`src/rtl/pipe_hazard_ctrl.sv`:
```
// pipe_hazard_ctrl: stall/flush sequencer for the 5-stage pipeline.
// Combines load-use hazards, EX-stage mispredicts, multi-cycle DM accesses
// and halt into per-register enables and bubble strobes, and keeps
// saturating stall/flush statistics plus a sticky memory-timeout flag.
module pipe_hazard_ctrl #(
  parameter int MEM_TIMEOUT = 16,
  parameter int CNT_W       = 32
) (
  input  logic             clk,
  input  logic             rst,
  input  logic             halt_ex_dm,
  input  logic             dm_access,
  input  logic             dm_ready,
  input  logic             mispredict_ex,
  input  logic             memtoreg_id_ex,
  input  logic             regfile_w_en_id_ex,
  input  logic [4:0]       regfile_req_w_id_ex,
  input  logic [4:0]       rs_if_id,
  input  logic [4:0]       rt_if_id,
  input  logic             rs_used,
  input  logic             rt_used,
  output logic             pc_en,
  output logic             if_id_en,
  output logic             id_ex_en,
  output logic             ex_dm_en,
  output logic             dm_wb_en,
  output logic             if_id_flush,
  output logic             id_ex_flush,
  output logic             halted,
  output logic             mem_err,
  output logic [CNT_W-1:0] stall_cnt,
  output logic [CNT_W-1:0] flush_cnt
);

  typedef enum logic [1:0] {
    S_RUN      = 2'd0,
    S_MEM_WAIT = 2'd1,
    S_HALT     = 2'd2
  } state_e;

  localparam logic [7:0]       TIMEOUT_C = 8'(MEM_TIMEOUT);
  localparam logic [CNT_W-1:0] CNT_MAX_C = {CNT_W{1'b1}};
  localparam logic [CNT_W-1:0] CNT_ONE_C = {{(CNT_W-1){1'b0}}, 1'b1};

  state_e           state_q, state_d;
  logic [7:0]       wait_q, wait_d;
  logic             mem_err_q, mem_err_d;
  logic [CNT_W-1:0] stall_q, stall_d;
  logic [CNT_W-1:0] flush_q, flush_d;

  logic             ld_use_s;
  logic             mem_busy_s;
  // enable vector order: {pc, if_id, id_ex, ex_dm, dm_wb}
  logic [4:0]       norm_en_s;
  logic             norm_if_fl_s;
  logic             norm_id_fl_s;
  logic             norm_flush_ev_s;
  logic [4:0]       en_s;
  logic             if_fl_s;
  logic             id_fl_s;
  logic             flush_ev_s;
  logic             stall_ev_s;

  assign ld_use_s = memtoreg_id_ex & regfile_w_en_id_ex &
                    (regfile_req_w_id_ex != 5'd0) &
                    ((rs_used & (rs_if_id == regfile_req_w_id_ex)) |
                     (rt_used & (rt_if_id == regfile_req_w_id_ex)));
  assign mem_busy_s = dm_access & ~dm_ready;

  // Normal-flow decision: mispredict squashes ID anyway, so it outranks ld_use.
  always_comb begin
    norm_en_s       = 5'b11111;
    norm_if_fl_s    = 1'b0;
    norm_id_fl_s    = 1'b0;
    norm_flush_ev_s = 1'b0;
    if (mispredict_ex) begin
      norm_if_fl_s    = 1'b1;
      norm_id_fl_s    = 1'b1;
      norm_flush_ev_s = 1'b1;
    end else if (ld_use_s) begin
      norm_en_s    = 5'b00111;
      norm_id_fl_s = 1'b1;
    end else begin
      norm_en_s = 5'b11111;
    end
  end

  // Next-state, wait counter, error flag and strobe selection.
  always_comb begin
    state_d    = state_q;
    wait_d     = wait_q;
    mem_err_d  = mem_err_q;
    en_s       = 5'b00000;
    if_fl_s    = 1'b0;
    id_fl_s    = 1'b0;
    flush_ev_s = 1'b0;
    case (state_q)
      S_RUN: begin
        if (halt_ex_dm) begin
          state_d = S_HALT;
        end else if (mem_busy_s) begin
          state_d = S_MEM_WAIT;
          wait_d  = 8'd1;
        end else begin
          en_s       = norm_en_s;
          if_fl_s    = norm_if_fl_s;
          id_fl_s    = norm_id_fl_s;
          flush_ev_s = norm_flush_ev_s;
        end
      end
      S_MEM_WAIT: begin
        if (dm_ready) begin
          en_s       = norm_en_s;
          if_fl_s    = norm_if_fl_s;
          id_fl_s    = norm_id_fl_s;
          flush_ev_s = norm_flush_ev_s;
          state_d    = S_RUN;
          wait_d     = 8'd0;
        end else if (wait_q == TIMEOUT_C) begin
          mem_err_d = 1'b1;
          state_d   = S_HALT;
        end else begin
          wait_d = wait_q + 8'd1;
        end
      end
      S_HALT: begin
        state_d = S_HALT;
      end
      default: begin
        state_d = S_RUN;
        wait_d  = 8'd0;
      end
    endcase
  end

  assign stall_ev_s = ~en_s[4] & (state_q != S_HALT);

  // Saturating statistics counters.
  always_comb begin
    if (stall_ev_s && (stall_q != CNT_MAX_C)) begin
      stall_d = stall_q + CNT_ONE_C;
    end else begin
      stall_d = stall_q;
    end
    if (flush_ev_s && (flush_q != CNT_MAX_C)) begin
      flush_d = flush_q + CNT_ONE_C;
    end else begin
      flush_d = flush_q;
    end
  end

  // State and statistics registers; async reset aborts any wait without error.
  always_ff @(posedge clk or posedge rst) begin
    if (rst) begin
      state_q   <= S_RUN;
      wait_q    <= 8'd0;
      mem_err_q <= 1'b0;
      stall_q   <= '0;
      flush_q   <= '0;
    end else begin
      state_q   <= state_d;
      wait_q    <= wait_d;
      mem_err_q <= mem_err_d;
      stall_q   <= stall_d;
      flush_q   <= flush_d;
    end
  end

  // Everything is held quiet while reset is asserted.
  assign pc_en       = en_s[4] & ~rst;
  assign if_id_en    = en_s[3] & ~rst;
  assign id_ex_en    = en_s[2] & ~rst;
  assign ex_dm_en    = en_s[1] & ~rst;
  assign dm_wb_en    = en_s[0] & ~rst;
  assign if_id_flush = if_fl_s & ~rst;
  assign id_ex_flush = id_fl_s & ~rst;
  assign halted      = (state_q == S_HALT) & ~rst;
  assign mem_err     = mem_err_q;
  assign stall_cnt   = stall_q;
  assign flush_cnt   = flush_q;

endmodule

```
`config.mk`:
```
export PLATFORM = asap7
export DESIGN_NAME = pipe_hazard_ctrl
export DESIGN_NICKNAME = d
export VERILOG_FILES = /design/src/rtl/pipe_hazard_ctrl.sv
export SDC_FILE = /design/constraint.sdc
export NUM_CORES = 1
export LEC_CHECK = 0
export ABC_AREA = 1
export BUFFER_PORTS_ARGS = -buffer_cell BUFx2_ASAP7_75t_R
export CAP_MARGIN = 30
export CELL_PAD_IN_SITES_DETAIL_PLACEMENT = 1
export CELL_PAD_IN_SITES_GLOBAL_PLACEMENT = 1
export CORE_MARGIN = 1.2
export CORE_UTILIZATION = 25
export CORNER = TC
export DETAILED_ROUTE_END_ITERATION = 10
export GPL_TIMING_DRIVEN = 0
export MAX_ROUTING_LAYER = M5
export PLACE_DENSITY = 0.51
export SLEW_MARGIN = 10
export SYNTH_ARGS = -nofsm -noshare
export SYNTH_HDL_FRONTEND = slang
export SYNTH_SLANG_ARGS = --single-unit
```
`constraint.sdc`:
```
# times in ps, capacitances in fF
create_clock -name clk -period 930 [get_ports clk]
set_input_delay 93 -clock clk [delete_from_list [all_inputs] [get_ports clk]]
set_output_delay 93 -clock clk [all_outputs]
set_load 1 [all_outputs]
```
# Word-level counts from Yosys, hierarchy flattened
# Cells that the tools add are included.
dict set report op_classes {
  muxes 27
  reduce_logical 7
  addsub 3
  bitwise_logic 20
  eq_ne 13
}
# operator count
set op_table {}
lappend op_table {{$add A32 B1 Y32 const B} 2}
lappend op_table {{$ne A32 B32 Y1 const B} 2}
lappend op_table {{$mux W8} 4}
lappend op_table {{$mux W5} 5}
lappend op_table {{$pmux W8 S3} 1}
lappend op_table {{$and A1 B1 Y1} 15}
lappend op_table {{$eq A5 B5 Y1} 2}
lappend op_table {{$pmux W5 S2} 1}
lappend op_table {{$mux W1} 9}
lappend op_table {{$ne A3 B3 Y1 const B} 3}
lappend op_table {{$add A8 B1 Y8 const B} 1}
lappend op_table {{$eq A8 B5 Y1 const B} 1}
lappend op_table {{$mux W2} 4}
lappend op_table {{$ne A2 B2 Y1 const B} 3}
lappend op_table {{$pmux W2 S3} 1}
lappend op_table {{$reduce_bool A5 Y1} 1}
lappend op_table {{$not A1 Y1} 4}
lappend op_table {{$pmux W1 S2} 2}
lappend op_table {{$reduce_and A4 Y1} 1}
lappend op_table {{$reduce_and A3 Y1} 1}
lappend op_table {{$eq A2 B1 Y1 const B} 1}
lappend op_table {{$eq A2 B2 Y1 const B} 1}
lappend op_table {{$logic_and A1 B1 Y1} 2}
lappend op_table {{$logic_not A2 Y1} 1}
lappend op_table {{2 further kinds} 2}
dict set report totals {
  elab_cells 75
  output_inout_bits 73
  reg_bits 75
}

# Logic depth before layout (Yosys ltp)
# Gate-level depths: netlist of run 1.
dict set report depth {
  ltp_word 12
  depth_mapped 12
}

# Worst setup path before layout of run 1
# No wires, ideal clock.
dict set report synth_path {
  path_kind {input-to-output}
  start {input port rst}
  end {output port id_ex_flush}
  slack_ps 429.1
  arrival_time_ps 407.9
  path_stages 3
  n_path_buf 0
  path_cell_list {INVx1 > AND2x2 > OA21x2}
}
dict set report synth_via {
  elab_chain_len 2
}
# element line
set synth_rtl {}
lappend synth_rtl {{from (decl)} 10} ;# input logic rst,
lappend synth_rtl {{$not A1 Y1} 176} ;# assign id_ex_flush = id_fl_s & ~rst;
lappend synth_rtl {{$and A1 B1 Y1} 176}
lappend synth_rtl {{to (decl)} 28} ;# output logic id_ex_flush,
# No other way between the ends.

# Final worst setup path of run 1
dict set report layout_path {
  start {register state_q[0]}
  end {output port pc_en}
}
dict set report layout_via {
  elab_chain_len 3
  elab_cells_between_ends 4
  classes_between {1 x eq/ne; 1 x mux; 1 x bitwise; 1 x reduce/logical}
}
# element line
set layout_rtl {}
lappend layout_rtl {{from (decl)} 45} ;# state_e state_q, state_d;
lappend layout_rtl {{from (signal assigned)} 161} ;# state_q <= state_d;
lappend layout_rtl {{$eq A2 B1 Y1 / $logic_not A2 Y1 (equally long branches)} 97} ;# case (state_q)
lappend layout_rtl {{$pmux W5 S2 *} 97}
lappend layout_rtl {{$and A1 B1 Y1 *} 170} ;# assign pc_en = en_s[4] & ~rst;
lappend layout_rtl {{to (decl)} 22} ;# output logic pc_en,
# Every way passes the cells marked *; elsewhere a longest branch is shown, timed or not.

==> results of run 1 <==
## per-stage QoR
stage	util, %	hold WS (ps)
floorplan	-	58.0
global placement	30.0	61.2
detailed placement	30.3	61.2
CTS	30.7	36.6
global route	30.7	36.6
finish	30.7	38.5
## layout by cell type, fill, tap and decap left out, types with 3 or more instances in the layout
| cell type | instances |
|---|---|
| BUFx2 | 104 |
| INVx1 | 95 |
| OAI21x1 | 85 |
| DFFASRHQNx1 | 75 |
| TIEHIx1 | 75 |
| NAND2x1 | 60 |
| NOR2x1 | 58 |
| XOR2x2 | 52 |
| AND3x1 | 26 |
| AND2x2 | 16 |
| AOI21x1 | 15 |
| NAND2x2 | 11 |
| NOR3x1 | 10 |
| OA21x2 | 9 |
| BUFx4 | 9 |
| AO21x1 | 8 |
| NOR2x2 | 8 |
| XNOR2x2 | 8 |
| OR3x1 | 7 |
| NAND3x1 | 7 |
| INVx2 | 6 |
| INVx3 | 6 |
| AND4x1 | 4 |
| BUFx3 | 4 |
| OAI22x1 | 3 |
| OR4x1 | 3 |
## power by group
part | internal (mW) | switching (mW)
Combinational | 0.0289 | 0.0327
Clock | 0.0248 | 0.0362
Sequential | 0.0744 | 0.0107
Total | 0.128 | 0.0796
## worst max path at each step
stage / startpoint / end / slack (ps)
floorplan: rst / id_ex_flush / 429
global placement: rst / id_ex_flush / 290
detailed placement: halt_ex_dm / flush_cnt[7]$_DFFE_PP0P_ / 518
CTS: state_q[0]$_DFFE_PP0P_ / pc_en / 511
global route: state_q[0]$_DFFE_PP0P_ / pc_en / 495
finish: state_q[0]$_DFFE_PP0P_ / pc_en / 517
## cell families after synthesis
| group | count (synthesis) | share of synthesized area, % |
|---|---|---|
| AO/OA/AOI/OAI | 123 | 17.7 |
| other | 1 | 0.0550 |
| AND/OR/NAND/NOR | 213 | 26.5 |
| XOR/XNOR | 60 | 12.1 |
| buffers and inverters | 119 | 7.86 |
| flip-flops | 75 | 35.7 |
## state kept, by name (all words and copies together) (netlist names)
name	flops
stall_cnt	32
wait_q	8
mem_err	1
flush_cnt	32
state_q	2
## cells in the mapped netlist
cell,number
INVx1,96
OAI21x1,85
DFFASRHQNx1,75
NAND2x1,60
NOR2x1,58
XOR2x2,52
AND3x1,26
AND2x2,16
AOI21x1,15
NAND2x2,11
NOR3x1,10
OA21x2,9
AO21x1,8
NOR2x2,8
XNOR2x2,8
NAND3x1,7
OR3x1,7
BUFx2,6
INVx2,6
AND4x1,4
BUFx3,4
OAI22x1,3
OR4x1,3
AO32x1,2
BUFx6f,2
INVx3,2
OR2x2,2
AND5x1,1
AO22x1,1
BUFx12f,1
BUFx5,1
INVx5,1
TIEHIx1,1
## layout make-up
cell class | instances | area (um^2)
tie cells | 75 | 3.28
repair buffers | 99 | 7.71
clock inverters | 4 | 0.306
fillers | 1780 | 216
plain buffers | 14 | 1.46
clock buffers | 11 | 1.20
multi-input cells | 396 | 44.8
flip-flops and latches | 75 | 28.4
inverters | 105 | 4.83
well taps | 130 | 3.79
## layer usage
metal,track usage (%),routed length [um],up-vias
M1,-,-,2146
M5,1.63,81,0
M4,1.56,92,65
M2,12.2,751,3055
M3,11.8,910,169
M7,-,0,-
M6,-,0,0
==> results.md, run 1 <==
- First-pass GRT wire length: just under 3000 um
- DIE HEIGHT: between 20 and 25 um
- Vias: 5435
- Design area: 95.8 um^2
- Setup Buffers After CTS: 0
- Max Fclk: 2420 MHz
- Buf/Inv on CP: 3
- Seq/Total Area, Yosys: 35.7%
- CTS tree: built
- Finish-stage setup viols: 0
- Vias in the first global route: 5667
- DR iter-0 viols: 71
- CP Data Required Time: 837 ps
- Routed Antenna Nets: 0
- FF+latch count, synth: between 70 and 80
- Share of cells above drive strength 1: between 30% and 40%
- Hold_buf cts: 0
- Drt pass-1 iters: 3
- CTS Sinks: 75
- Max Clock Skew: 6.03 ps
- Initial core utilization: 25.5%
- Slew margin rel.: 69.7%
- Final-report max-slew violation count: 0
- Worst R2R Path Depth: 11
- R2r setup slk: 558 ps
- Area of the mapped netlist: slightly below 80 um^2
- DRC Markers: 0
- Max Cap Violations: 0
- Leakage: 76.3 nW
- Via density: 5.98
- Status: complete, no violations
- Die width: 20.2 um
- Largest fanout on the critical path: 5
- Final setup margin: 517 ps
- Power Dens Cells: 2170 mW/mm^2
- Gr ovfl total: 0
- Port Buffers: 97
- Synth top area share: between 30% and 40%
- Hold Path Class: in2async
- Synth Warn #: 1
- Clock transition at path regs: ~29 ps
- Drt total wl: 1840 um
- Synth top area cells: DFFASRHQNx1 36%, OAI21x1 12%, XOR2x2 10%
- Endpoints failing hold: 0
- DP HPWL: between 1000 and 1500 um
- Dpl cells: 894
- Wirelength per Cell: 2.02 um
- Clock tree buffer depth: 2
- Post_cts resized: 0
- Placer congestion estimate: 0.567
- Max incr delay on CP: about 76 ps
- Worst-margin pin slew: slightly below 100 ps
- Full die area: 410 um^2
- Mapped Cells: 591
- RR Endpoint: flush_cnt[7]$_DFFE_PP0P_
- Worst skew pair latency: 66 ps
- Worst EP arrival: around 320 ps
- Largest net degree at the start of global routing: 35
- Final net count: 800
- Total CTS buffers: 9
- VDD IR max: 0.000569 V
- # IOs: 98
- Worst setup EP type: output port
- Final std cells w/o fill: 909
- Crit path launch type: register
- Final Cycle Share: 44.4%
- Fin crit period: 413 ps
- Post-synthesis cell type count: 33
- Critical path's slowest cell: DFFASRHQNx1
- Worst setup path class: reg2out
- Setup TNS Final: 0 ps
- Post-Syn Area per Cell: between 0.1 and 0.15 um^2
- Delay-heaviest family, CP: simple AND/OR/NAND/NOR gates
- Largest area contributor in the netlist: DFFASRHQNx1
- Antenna Cells: 0
- Total chip power: 0.208 mW
- FP Rows: 65
- Root buffer cell: BUFx4
- Placed cell area: roughly 94 um^2
- Worst r2r src: flush_cnt[1]$_DFFE_PP0P_
- P&R area growth vs syn: 20.5%
- CP Depth: 8
- Pre-CTS setup slack: 518 ps
- Core area: 312 um^2
- CP Cell Sequence: INVx1, NOR2x1, NAND2x1, NAND2x1, OAI21x1, NOR2x1, BUFx2, BUFx2
- H-tree depth: 3
- RSZ-0062 raised after global routing: no
- Gr usage total: approximately 7.3%
Note: power is estimated with default switching activity, not from simulation.
==> run 2, diff against run 1 <==
--- a/config.mk
+++ b/config.mk
@@ -16,7 +16,7 @@
 export DETAILED_ROUTE_END_ITERATION = 10
 export GPL_TIMING_DRIVEN = 0
 export MAX_ROUTING_LAYER = M5
-export PLACE_DENSITY = 0.51
+export PLACE_DENSITY = 0.53
 export SLEW_MARGIN = 10
 export SYNTH_ARGS = -nofsm -noshare
 export SYNTH_HDL_FRONTEND = slang
==> constraint.sdc (replaced) <==
# times in ps, capacitances in fF
create_clock -name clk -period 359 [get_ports clk]
set_input_delay 35.9 -clock clk [delete_from_list [all_inputs] [get_ports clk]]
set_output_delay 35.9 -clock clk [all_outputs]
set_load 1 [all_outputs]
==> run 2 against run 1 <==
Highest routed layer unchanged. Combinational power grew to 2.7 times the previous value. Register-to-register slack got worse by 550 ps. First-iteration DRC count up 7.0%. Utilization grew 0.44 points. Clock skew down 0.51 ps. Routed wire length shrank 1.2%. Global-route usage is 0.11 points lower. Critical endpoint is now stall_cnt[6]$_DFFE_PP0P_. Non-clock buffer count increased by 11. Sequential power rose to 2.6 times the previous value.
==> results.md, run 2 (synthesis results as in run 1) <==
- Status: complete, no violations
- Clock transition at path regs: 26 ps (-3 ps)
- Via density: 5.94 (-0.58%)
- Antenna Cells: 0 (unchanged)
- Gr ovfl total: 0 (unchanged)
- DP HPWL: 1430 um (-3.8%)
- Commonest non-fill, non-tap cell in the layout: BUFx2
- Final-report max-slew violation count: 0 (unchanged)
- Delay-heaviest family, CP: simple AND/OR/NAND/NOR gates
- Drt total wl: 1810 um (-1.2%)
- Port Buffers: 97 (unchanged)
- Worst setup EP type: register
- Full die area: 410 um^2 (unchanged)
- Hold Path Class: in2async
- # IOs: 98 (unchanged)
- Wire length on M2: 746 um (-0.67%)
- Core area: 312 um^2 (unchanged)
- Total CTS buffers: 9 (unchanged)
- Placer congestion estimate: 0.554 (-2.3%)
- P&R area growth vs syn: 22.2%
- Initial core utilization: 25.5% (unchanged)
- Hold WS: 1.70 ps (-36.8 ps)
- Crit path launch type: register
- Critical path's slowest cell: DFFASRHQNx1
- CP Cell Sequence: NOR2x2, NAND2x1, NOR2x2, NAND3x2, NOR3x1, AOI21x1, NAND2x1, BUFx3, OAI21x1
- DR iter-0 viols: 76 (+7.0%)
- Dpl cells: 894 (unchanged)
- Drt pass-1 iters: 2 (-1)
- RSZ-0062 raised after global routing: yes
- Gr usage total: 7.19% (-0.11 points)
- Fillers: 1796 (+0.90%)
- FP Rows: 65 (unchanged)
- CTS tree: built
- DRC Markers: 0 (unchanged)
- Clock tree buffer depth: 2 (unchanged)
- M4 Wirelength: 88 um (-4.3%)
- Finish-stage setup viols: 0 (unchanged)
- Routed Antenna Nets: 0 (unchanged)
- Worst-margin pin slew: 84.0 ps (-13.0 ps)
- Final net count: 811 (+1.4%)
- Highest metal used: M5
- Worst EP arrival: 394 ps (+74 ps)
- Most frequent cells in the layout: 105 x BUFx2, 95 x INVx1, 85 x OAI21x1
- Wirelength per Cell: 1.97 um (-2.5%)
- R2r setup slk: 12 ps (-547 ps)
- CTS Sinks: 75 (unchanged)
- Largest net degree at the start of global routing: 35 (unchanged)
- Worst skew pair latency: 66 ps (about the same)
- Final core utilization: 31.2% (+0.44 points)
- M3 routed WL: 891 um (-2.1%)
- Vias: 5475 (+0.74%)
- Largest fanout on the critical path: 10 (+5)
- First-pass GRT wire length: 2880 um (-1.8%)
- Vias in the first global route: 5396 (-4.8%)
- CP Data Required Time: 406 ps (-431 ps)
- Max Cap Violations: 0 (unchanged)
- Die width: 20.2 um (unchanged)
- Max incr delay on CP: 80 ps (+3 ps)
- VDD IR max: 0.00173 V (+200%)
- Max Fclk: 2880 MHz
- Max Clock Skew: 5.51 ps (-0.515 ps)
- Final Cycle Share: 96.7%
- Final std cells w/o fill: 921 (+1.3%)
- Root buffer cell: BUFx4
- DIE HEIGHT: 20.2 um (unchanged)
- Slew margin rel.: 73.7% (+4.1 points)
- Buf/Inv on CP: 1 (-2)
- Endpoints failing hold: 0 (unchanged)
- Share of cells above drive strength 1: 32.5% (+1.2 points)
- Power Dens Cells: 5750 mW/mm^2 (+170%)
- Fin crit period: 347 ps
- Worst setup path class: reg2reg
- H-tree depth: 3 (unchanged)
- Leakage: 78.8 nW (+3.2%)
==> run 2: cell types whose count changed in the layout (fill, tap and decap cells not counted), sizes merged <==
cell,previous run,this run
BUF,124,137
INV,109,108
==> run 2: area by class of cell <==
class,count,area [um^2],share of cell area [%]
Tap cell,130,3.79,3.90
Sequential cell,75,28.4,29.2
Clock inverter,3,0.233,0.240
Buffer,14,1.49,1.53
Inverter,105,4.83,4.96
Multi-Input combinational cell,396,45.0,46.2
Clock buffer,13,1.55,1.59
Tie cell,75,3.28,3.37
Timing Repair Buffer,110,8.66,8.91
==> run 2: final timing paths <==
| kind | startpoint | to | cells after the start |
|---|---|---|---|
| hold / removal | rst | stall_cnt[30]$_DFFE_PP0P_ | 3 |
| setup / recovery | stall_cnt[0]$_DFFE_PP0P_ | stall_cnt[6]$_DFFE_PP0P_ | 9 |
| setup reg to reg | stall_cnt[0]$_DFFE_PP0P_ | stall_cnt[6]$_DFFE_PP0P_ | 9 |
| hold reg to reg | flush_cnt[19]$_DFFE_PP0P_ | flush_cnt[19]$_DFFE_PP0P_ | 1 |
| min in group clk | dm_ready | state_q[0]$_DFFE_PP0P_ | 3 |
| max in group asynchronous | rst | flush_cnt[1]$_DFFE_PP0P_ | 5 |
==> run 2: power breakdown <==
group          total [mW]  internal, mW  switching, mW  leakage [nW]
clock               0.174        0.0815         0.0923          2.18
combinational       0.165        0.0791         0.0859          64.7
sequential          0.220         0.193         0.0276          11.9
total               0.559         0.353          0.206          78.8
==> run 2: layer usage <==
layer  GRT usage [%]  vias to the layer above
M6                 -                        0
M3              11.2                      159
M5              1.80                        0
M2              12.4                     3075
M1                 -                     2168
M7                 -                        -
M4              1.49                       73
==> run 2: worst min-delay path: stages <==
cell	delay [ps]
BUFx2	15
BUFx2	21
INVx3	30
==> run 2: repair_timing <==
item,4_1_cts,5_1_grt
resized for setup,1,1
endpoints found under the hold margin,22,0
setup buffers,5,5
setup endpoints to repair,43,30
pin swaps,3,1
hold buffers,1,0
==> run 2: per-stage QoR <==
stage          TNS [ps]  cell area (um^2)  setup WS, ps  total power [mW]
2_1_floorplan         0              82.8          20.8             0.345
3_3_place_gp       -522              93.7         -17.8             0.386
3_5_place_dp       -527              94.3         -16.3             0.389
4_1_cts               0              96.7         0.508             0.564
5_1_grt           -30.9              97.2         -3.68             0.585
6_report              0              97.2          11.7             0.559
